$ cat src/rtl/ctrl_pkg.sv
// Shared encodings for the multi-cycle RV32I control path: FSM states,
// opcodes, ALU operation codes and datapath mux selects.
package ctrl_pkg;

  localparam logic [3:0] S_FETCH     = 4'd0;
  localparam logic [3:0] S_DECODE    = 4'd1;
  localparam logic [3:0] S_MEMADR    = 4'd2;
  localparam logic [3:0] S_MEMREAD   = 4'd3;
  localparam logic [3:0] S_MEMWB     = 4'd4;
  localparam logic [3:0] S_MEMWRITE  = 4'd5;
  localparam logic [3:0] S_EXECR     = 4'd6;
  localparam logic [3:0] S_EXECI     = 4'd7;
  localparam logic [3:0] S_ALUWB     = 4'd8;
  localparam logic [3:0] S_JAL       = 4'd9;
  localparam logic [3:0] S_JALR      = 4'd10;
  localparam logic [3:0] S_JALR_LINK = 4'd11;
  localparam logic [3:0] S_BRANCH    = 4'd12;
  localparam logic [3:0] S_LUI       = 4'd13;
  localparam logic [3:0] S_TRAP      = 4'd14;

  typedef enum logic [3:0] {
    FETCH     = S_FETCH,
    DECODE    = S_DECODE,
    MEMADR    = S_MEMADR,
    MEMREAD   = S_MEMREAD,
    MEMWB     = S_MEMWB,
    MEMWRITE  = S_MEMWRITE,
    EXECR     = S_EXECR,
    EXECI     = S_EXECI,
    ALUWB     = S_ALUWB,
    JAL       = S_JAL,
    JALR      = S_JALR,
    JALR_LINK = S_JALR_LINK,
    BRANCH    = S_BRANCH,
    LUI       = S_LUI,
    TRAP      = S_TRAP
  } state_t;

  localparam logic [6:0] OP_LOAD   = 7'b0000011;
  localparam logic [6:0] OP_STORE  = 7'b0100011;
  localparam logic [6:0] OP_R      = 7'b0110011;
  localparam logic [6:0] OP_IMM    = 7'b0010011;
  localparam logic [6:0] OP_JAL    = 7'b1101111;
  localparam logic [6:0] OP_JALR   = 7'b1100111;
  localparam logic [6:0] OP_BRANCH = 7'b1100011;
  localparam logic [6:0] OP_LUI    = 7'b0110111;
  localparam logic [6:0] OP_AUIPC  = 7'b0010111;

  localparam logic [3:0] ALU_ADD  = 4'b0000;
  localparam logic [3:0] ALU_SUB  = 4'b0001;
  localparam logic [3:0] ALU_AND  = 4'b0010;
  localparam logic [3:0] ALU_OR   = 4'b0011;
  localparam logic [3:0] ALU_XOR  = 4'b0100;
  localparam logic [3:0] ALU_SLL  = 4'b0101;
  localparam logic [3:0] ALU_SRA  = 4'b0110;
  localparam logic [3:0] ALU_SRL  = 4'b0111;
  localparam logic [3:0] ALU_SLT  = 4'b1000;
  localparam logic [3:0] ALU_SLTU = 4'b1001;

  localparam logic [1:0] RS_ALUOUT  = 2'b00;
  localparam logic [1:0] RS_READ    = 2'b01;
  localparam logic [1:0] RS_ALURES  = 2'b10;
  localparam logic [1:0] RS_IMM     = 2'b11;

  localparam logic [1:0] SA_PC      = 2'b00;
  localparam logic [1:0] SA_OLDPC   = 2'b01;
  localparam logic [1:0] SA_RD1     = 2'b10;

  localparam logic [1:0] SB_RD2     = 2'b00;
  localparam logic [1:0] SB_IMM     = 2'b01;
  localparam logic [1:0] SB_FOUR    = 2'b10;

  localparam logic [2:0] IMM_I = 3'b000;
  localparam logic [2:0] IMM_S = 3'b001;
  localparam logic [2:0] IMM_B = 3'b010;
  localparam logic [2:0] IMM_U = 3'b011;
  localparam logic [2:0] IMM_J = 3'b100;

  function automatic logic [2:0] imm_src_of(input logic [6:0] op);
    case (op)
      OP_STORE:          return IMM_S;
      OP_BRANCH:         return IMM_B;
      OP_LUI, OP_AUIPC:  return IMM_U;
      OP_JAL:            return IMM_J;
      default:           return IMM_I;
    endcase
  endfunction

endpackage

$ cat src/rtl/alu_decoder.sv
// Combinational ALU operation decode for register and immediate ALU ops.
module alu_decoder
  import ctrl_pkg::*;
#(
  parameter int ALU_CTRL_W = 4
) (
  input  logic [6:0]            op,
  input  logic [2:0]            funct3,
  input  logic                  funct7,
  output logic [ALU_CTRL_W-1:0] alu_ctrl
);

  logic       is_r;
  logic [3:0] code;

  always_comb begin
    is_r = (op == OP_R);
    code = ALU_ADD;
    case (funct3)
      // addi has no subtract form, so funct7 only matters for register ops
      3'd0:    code = (is_r && funct7) ? ALU_SUB : ALU_ADD;
      3'd1:    code = ALU_SLL;
      3'd2:    code = ALU_SLT;
      3'd3:    code = ALU_SLTU;
      3'd4:    code = ALU_XOR;
      3'd5:    code = funct7 ? ALU_SRA : ALU_SRL;
      3'd6:    code = ALU_OR;
      default: code = ALU_AND;
    endcase
    alu_ctrl = ALU_CTRL_W'(code);
  end

endmodule

$ cat src/rtl/mc_control.sv
// Multi-cycle RV32I control FSM with memory handshake and bus watchdog.
// Optional performance counters enabled by defining MC_CONTROL_PERF_EN.
module mc_control
  import ctrl_pkg::*;
#(
  parameter int ALU_CTRL_W = 4,
  parameter int IMM_SRC_W  = 3,
  parameter int TIMEOUT    = 16
) (
  input  logic                  clk,
  input  logic                  rst_n,
  input  logic [6:0]            op,
  input  logic [2:0]            funct3,
  input  logic                  funct7,
  input  logic                  zero,
  input  logic                  lt,
  input  logic                  ltu,
  input  logic                  mem_ready,
  output logic                  mem_req,
  output logic                  MemWrite,
  output logic                  AdrSrc,
  output logic                  IRWrite,
  output logic                  PCWrite,
  output logic                  RegWrite,
  output logic [1:0]            ResultSrc,
  output logic [1:0]            ALUSrcA,
  output logic [1:0]            ALUSrcB,
  output logic [ALU_CTRL_W-1:0] ALUControl,
  output logic [IMM_SRC_W-1:0]  ImmSrc,
  output logic                  instr_done,
  output logic                  trap,
  output logic                  trap_cause
`ifdef MC_CONTROL_PERF_EN
  ,
  output logic [31:0]           cycle_cnt,
  output logic [31:0]           instret_cnt
`endif
);

  localparam int CW = (TIMEOUT > 0) ? $clog2(TIMEOUT + 1) : 1;
  localparam logic [CW-1:0] WD_LAST = (TIMEOUT > 0) ? CW'(TIMEOUT - 1) : '0;
  localparam bit WD_EN = (TIMEOUT > 0);

  state_t                state_q, state_d;
  logic [CW-1:0]         wait_q;
  logic                  cause_q;
  logic                  wd_hit;
  logic                  req;
  logic                  br_take;
  logic [ALU_CTRL_W-1:0] dec_alu;

  alu_decoder #(.ALU_CTRL_W(ALU_CTRL_W)) u_alu_decoder (
    .op       (op),
    .funct3   (funct3),
    .funct7   (funct7),
    .alu_ctrl (dec_alu)
  );

  always_comb begin
    case (funct3)
      3'b000:  br_take = zero;
      3'b001:  br_take = ~zero;
      3'b100:  br_take = lt;
      3'b101:  br_take = ~lt;
      3'b110:  br_take = ltu;
      3'b111:  br_take = ~ltu;
      default: br_take = 1'b0;
    endcase
  end

  always_comb begin
    state_d    = state_q;
    req        = 1'b0;
    MemWrite   = 1'b0;
    AdrSrc     = 1'b0;
    IRWrite    = 1'b0;
    PCWrite    = 1'b0;
    RegWrite   = 1'b0;
    ResultSrc  = RS_ALUOUT;
    ALUSrcA    = SA_PC;
    ALUSrcB    = SB_RD2;
    ALUControl = ALU_CTRL_W'(ALU_ADD);
    ImmSrc     = IMM_SRC_W'(imm_src_of(op));
    case (state_q)
      FETCH: begin
        req       = 1'b1;
        ALUSrcB   = SB_FOUR;
        ResultSrc = RS_ALURES;
        if (mem_ready) begin
          IRWrite = 1'b1;
          PCWrite = 1'b1;
          state_d = DECODE;
        end
      end
      DECODE: begin
        ALUSrcA = SA_OLDPC;
        ALUSrcB = SB_IMM;
        case (op)
          OP_LOAD, OP_STORE: state_d = MEMADR;
          OP_R:              state_d = EXECR;
          OP_IMM:            state_d = EXECI;
          OP_JAL:            state_d = JAL;
          OP_JALR:           state_d = JALR;
          OP_BRANCH:         state_d = BRANCH;
          OP_LUI:            state_d = LUI;
          OP_AUIPC:          state_d = ALUWB;
          default:           state_d = TRAP;
        endcase
      end
      MEMADR: begin
        ALUSrcA = SA_RD1;
        ALUSrcB = SB_IMM;
        state_d = (op == OP_LOAD) ? MEMREAD : MEMWRITE;
      end
      MEMREAD: begin
        req    = 1'b1;
        AdrSrc = 1'b1;
        if (mem_ready) state_d = MEMWB;
      end
      MEMWB: begin
        ResultSrc = RS_READ;
        RegWrite  = 1'b1;
        state_d   = FETCH;
      end
      MEMWRITE: begin
        req      = 1'b1;
        MemWrite = 1'b1;
        AdrSrc   = 1'b1;
        if (mem_ready) state_d = FETCH;
      end
      EXECR, EXECI: begin
        ALUSrcA    = SA_RD1;
        ALUSrcB    = (state_q == EXECI) ? SB_IMM : SB_RD2;
        ALUControl = dec_alu;
        state_d    = ALUWB;
      end
      ALUWB: begin
        ResultSrc = RS_ALUOUT;
        RegWrite  = 1'b1;
        state_d   = FETCH;
      end
      JAL: begin
        ALUSrcA   = SA_OLDPC;
        ALUSrcB   = SB_FOUR;
        ResultSrc = RS_ALUOUT;
        PCWrite   = 1'b1;
        state_d   = ALUWB;
      end
      JALR: begin
        ALUSrcA   = SA_RD1;
        ALUSrcB   = SB_IMM;
        ResultSrc = RS_ALURES;
        PCWrite   = 1'b1;
        state_d   = JALR_LINK;
      end
      JALR_LINK: begin
        ALUSrcA = SA_OLDPC;
        ALUSrcB = SB_FOUR;
        state_d = ALUWB;
      end
      BRANCH: begin
        ALUSrcA    = SA_RD1;
        ALUSrcB    = SB_RD2;
        ALUControl = ALU_CTRL_W'(ALU_SUB);
        ResultSrc  = RS_ALUOUT;
        PCWrite    = br_take;
        state_d    = FETCH;
      end
      LUI: begin
        ResultSrc = RS_IMM;
        RegWrite  = 1'b1;
        state_d   = FETCH;
      end
      default: begin
        ImmSrc  = '0;
        state_d = TRAP;
      end
    endcase

    wd_hit = WD_EN && req && !mem_ready && (wait_q == WD_LAST);
    if (wd_hit) state_d = TRAP;

    mem_req    = req;
    instr_done = (state_q != FETCH) && (state_q != TRAP) && (state_d == FETCH);
    trap       = (state_q == TRAP);
    trap_cause = cause_q;

    // Outputs read inactive while reset is held, even though state is FETCH
    if (!rst_n) begin
      mem_req    = 1'b0;
      MemWrite   = 1'b0;
      AdrSrc     = 1'b0;
      IRWrite    = 1'b0;
      PCWrite    = 1'b0;
      RegWrite   = 1'b0;
      ResultSrc  = '0;
      ALUSrcA    = '0;
      ALUSrcB    = '0;
      ALUControl = '0;
      ImmSrc     = '0;
      instr_done = 1'b0;
      trap       = 1'b0;
      trap_cause = 1'b0;
    end
  end

  always_ff @(posedge clk or negedge rst_n) begin
    if (!rst_n) begin
      state_q <= FETCH;
      wait_q  <= '0;
      cause_q <= 1'b0;
    end else begin
      state_q <= state_d;
      if (state_d != state_q || mem_ready) begin
        wait_q <= '0;
      end else if (req && wait_q != '1) begin
        wait_q <= wait_q + 1'b1;
      end
      if (state_q != TRAP && state_d == TRAP) cause_q <= wd_hit;
    end
  end

`ifdef MC_CONTROL_PERF_EN
  always_ff @(posedge clk or negedge rst_n) begin
    if (!rst_n) begin
      cycle_cnt   <= '0;
      instret_cnt <= '0;
    end else begin
      cycle_cnt <= cycle_cnt + 32'd1;
      if (instr_done) instret_cnt <= instret_cnt + 32'd1;
    end
  end
`endif

endmodule
$ cat config.mk
export PLATFORM = ihp-sg13g2
export DESIGN_NAME = mc_control
export DESIGN_NICKNAME = d
export VERILOG_FILES = /design/src/rtl/ctrl_pkg.sv /design/src/rtl/alu_decoder.sv /design/src/rtl/mc_control.sv
export SDC_FILE = /design/constraint.sdc
export NUM_CORES = 1
export LEC_CHECK = 0
export ABC_AREA = 1
export BUFFER_PORTS_ARGS = -buffer_cell sg13g2_buf_2
export CORE_AREA = 18 18 81 84
export DETAILED_ROUTE_END_ITERATION = 6
export DIE_AREA = 0 0 99 102
export GPL_TIMING_DRIVEN = 0
export PLACE_DENSITY = 0.75
export SLEW_MARGIN = 20
export SYNTH_ARGS = -nofsm -noshare
export SYNTH_HDL_FRONTEND = slang
export SYNTH_SLANG_ARGS = --single-unit
$ cat constraint.sdc
create_clock -name clk -period 1.45 [get_ports clk]
set_input_delay 0.29 -clock clk [delete_from_list [all_inputs] [get_ports clk]]
set_output_delay 0.29 -clock clk [all_outputs]
set_load 0.02 [all_outputs]
==> key figures <==
Clocking
  • Num CTS Buffers: 3
  • CTS clk-pin slew, worst paths: around 0.06 ns
  • CTS H-tree lvls: 1
  • Root Buffer: buf_2
  • Latest clock arrival within the worst-skew pair: 0.16 ns
  • CTS tree: done
  • CTS Hold Buffers Added: 0
  • CTS Sinks: 10
  • CTS max path bufs: 2

Worst setup path
  • R2R cell count: 14
  • Worst-path maximum fanout: 6
  • Reg2reg end: wait_q[2]
  • CP Launch Type: flip-flop
  • Worst Path Required: 1.16 ns
  • CP Class: reg -> out
  • Setup crit end kind: output pin
  • WP data arrival: ~1.3 ns
  • Flop-to-flop setup slack: -0.09 ns
  • FF-to-FF Start: state_q[0]

GRT
  • Global-route wire length before repair: 8520 um
  • Vias in the first global route: 1452
  • Remaining Overflow, GRT: 0
  • Largest net degree at the start of global routing: 9
  • Initial antenna violation count: 0
  • Gr usage total: between 7 and 8%

Die
  • Core ar.: roughly 0.0040 sq mm
  • Initial Util: roughly 50%
  • Die Ht: roughly 100 um
  • Num rows: 17
  • Die X-Extent: between 90 and 100 um
  • DIE AREA: between 0.01 and 0.015 sq mm
  • IO Count: 39
  • TAP cells: 0

Hold path
  • Hold depth: 2
  • Min-delay worst type: reg -> reg
  • HP Start: cause_q
  • Worst Hold Endpoint: cause_q

Drt
  • Detail Route Antenna Nets: 0
  • Final WL: 6120 um
  • Initial DRC count: about 190
  • Metal4 Routed Length: 664 um
  • Metal2 wire length: roughly 3100 um
  • Vias per inst: roughly 5.6
  • DRT Pass-1 Iters: 4
  • Drt drc: 0
  • Drt wl/cell: 21.0 um
  • Routed length on Metal3: about 2300 um
  • Via count: 1633

Timing
  • Fin. max-slew vios: 0
  • Pins over their fanout limit: 0
  • Min Tclk post-route: around 1.6 ns
  • Final setup vio count: 10
  • Relative slew slack: 89.9%
  • Period utilisation layout: 110%
  • Slew at the pin closest to its max-slew limit: between 0.2 and 0.3 ns
  • Worst Clk Skew: 0.00262 ns
  • Hold Vio Cnt, Final: 0
  • F_max: 625 MHz
  • Setup WS post-layout: -0.150 ns
  • RSZ-0062 raised after global routing: true
  • Worst hold margin: 0.296 ns

Cells and area
  • Design Area, Final: 0.00294 sq mm
  • Share of post-route cells with drive strength above 1: between 30% and 40%
  • Area grow syn2layout: 45.6%
  • Antenna diode count: 0
  • Nets: 310

Pwr
  • LEAKAGE: roughly 80 nW
  • VDD IR max: about 1200 uV
  • Cell area power density: between 150 and 200 mW/mm^2

Logic synthesis
  • Mapped Nets: ~210
  • Main combinational cell family by area after synthesis: simple AND/OR/NAND/NOR gates
  • Post-synthesis simple-gate area fraction: 53.8%
  • #FFs+latches synth: 10
  • XOR/XNOR Fraction of Synth Area: between 2 and 3%
  • Post-synthesis sequential area ratio: around 24%
  • Cell variety after synth: 22
  • Post-synthesis mux area share: 0%
  • Warnings, synthesis: 1
  • Complex-gate fraction of the synthesized area: ~11%
  • Syn Inst Count: between 150 and 200
  • Cell Area, Synth: 0.00202 sq mm
  • Avg Cell Area, Syn: between 10 and 15 sq um

Place
  • HPWL after DPL: 3810 um
  • Dpl ws: -0.176 ns
  • Routability Congestion: around 0.52
  • DP Area: between 0.002 and 0.0025 sq mm
  • IO Port Bufs: 38

Run status
  • Status: finished, violations left
  • Violated checks: setup timing

Job
  • Max Cap Violations: 0
==> cells by family after synthesis <==
family | after synthesis
buf+inv | 28
simple gates | 130
compound gates | 24
xor+xnor | 4
flops | 10
==> registers in the layout (all words and copies together) (netlist names) <==
name,count
cause_q,1
state_q,4
wait_q,5
==> Yosys cell counts <==
library cell,number,area (sq um)
nand2_1,47,341
nor2_1,25,181
inv_1,24,131
nand3_1,16,145
a21oi_1,15,136
nor3_1,13,118
dfrbpq_1,10,490
nand2_2,7,76.2
o21ai_1,7,63.5
nand2b_1,6,54.4
nor2_2,5,54.4
xnor2_1,4,58.1
inv_2,3,21.8
nor2b_1,3,27.2
and2_1,2,18.1
nand4_1,2,21.8
nor4_1,2,21.8
a221oi_1,1,14.5
a22oi_1,1,10.8
buf_1,1,7.26
nor3_2,1,16.3
or2_1,1,9.07
==> per-stage QoR <==
stage	total power, mW	instances	TNS (ns)	util [%]
6_report	0.531	291	-0.784	73.3
5_1_grt	0.550	291	-2.13	73.3
4_1_cts	0.522	263	-0.0807	66.7
3_5_place_dp	0.425	237	-1.37	59.7
3_3_place_gp	0.423	234	-1.11	59.2
2_1_floorplan	0.393	196	0	-
==> layout make-up <==
cell class                      instances  area (sq um)
Multi-Input combinational cell        158          1480
Fill cell                             204          1070
Timing Repair Buffer                   92           755
Sequential cell                        10           497
Inverter                               27           167
Clock buffer                            3          27.2
Buffer                                  1          7.26
==> layer usage <==
| layer | track usage (%) | vias up | share of wire [%] |
|---|---|---|---|
| Metal1 | - | 830 | - |
| Metal2 | 19.6 | 707 | 51 |
| Metal3 | 10.9 | 96 | 38 |
| Metal4 | 0 | 0 | 11 |
| Metal5 | 0 | - | 0 |
==> worst max-delay path by stage <==
| stage | endpoint | slack (ns) | cells after the start | from |
|---|---|---|---|---|
| detailed placement | wait_q[1] | -0.18 | 10 | state_q[1] |
| CTS | instr_done | -0.08 | 10 | op[1] |
| floorplan | instr_done | 0.09 | 8 | state_q[1] |
| finish | AdrSrc | -0.15 | 11 | state_q[3] |
| global route | instr_done | -0.27 | 9 | state_q[1] |
| global placement | instr_done | -0.19 | 9 | state_q[1] |
==> cells in the final DEF, fill, tap and decap left out, drive strengths merged <==
cell,synthesis,final
nor4,2,2
a21oi,15,15
nor3,14,14
nand2b,6,6
a221oi,1,1
nor2,30,30
o21ai,7,7
nand2,54,54
or2,1,1
a22oi,1,1
nand4,2,2
nor2b,3,3
and2,2,2
dfrbpq,10,10
xnor2,4,4
nand3,16,16
buf,1,96
inv,27,27
==> power breakdown <==
group	total, mW	switching, mW	internal [mW]
Clock	0.101	0.0601	0.0413
Sequential	0.359	0	0.359
Combinational	0.0710	0.0415	0.0295
Total	0.531	0.102	0.429
==> timing repair <==
| action | 4_1_cts | 5_1_grt |
|---|---|---|
| setup endpoints to repair | 16 | 13 |
| pin swaps | 11 | 16 |
| gates resized for setup | 14 | 17 |
| setup buffers | 24 | 38 |
==> worst max-delay path, cell delays in order, from the launching register on <==
cell and delay [ns]:
dfrbpq_2 0.23, nor2_2 0.13, nand2_2 0.10, buf_1 0.08, buf_1 0.07, buf_1 0.08, buf_1 0.08, buf_1 0.07
buf_1 0.06, buf_1 0.06, a21oi_1 0.07, buf_2 0.11
No activity file was read; power rests on OpenSTA's default activity.
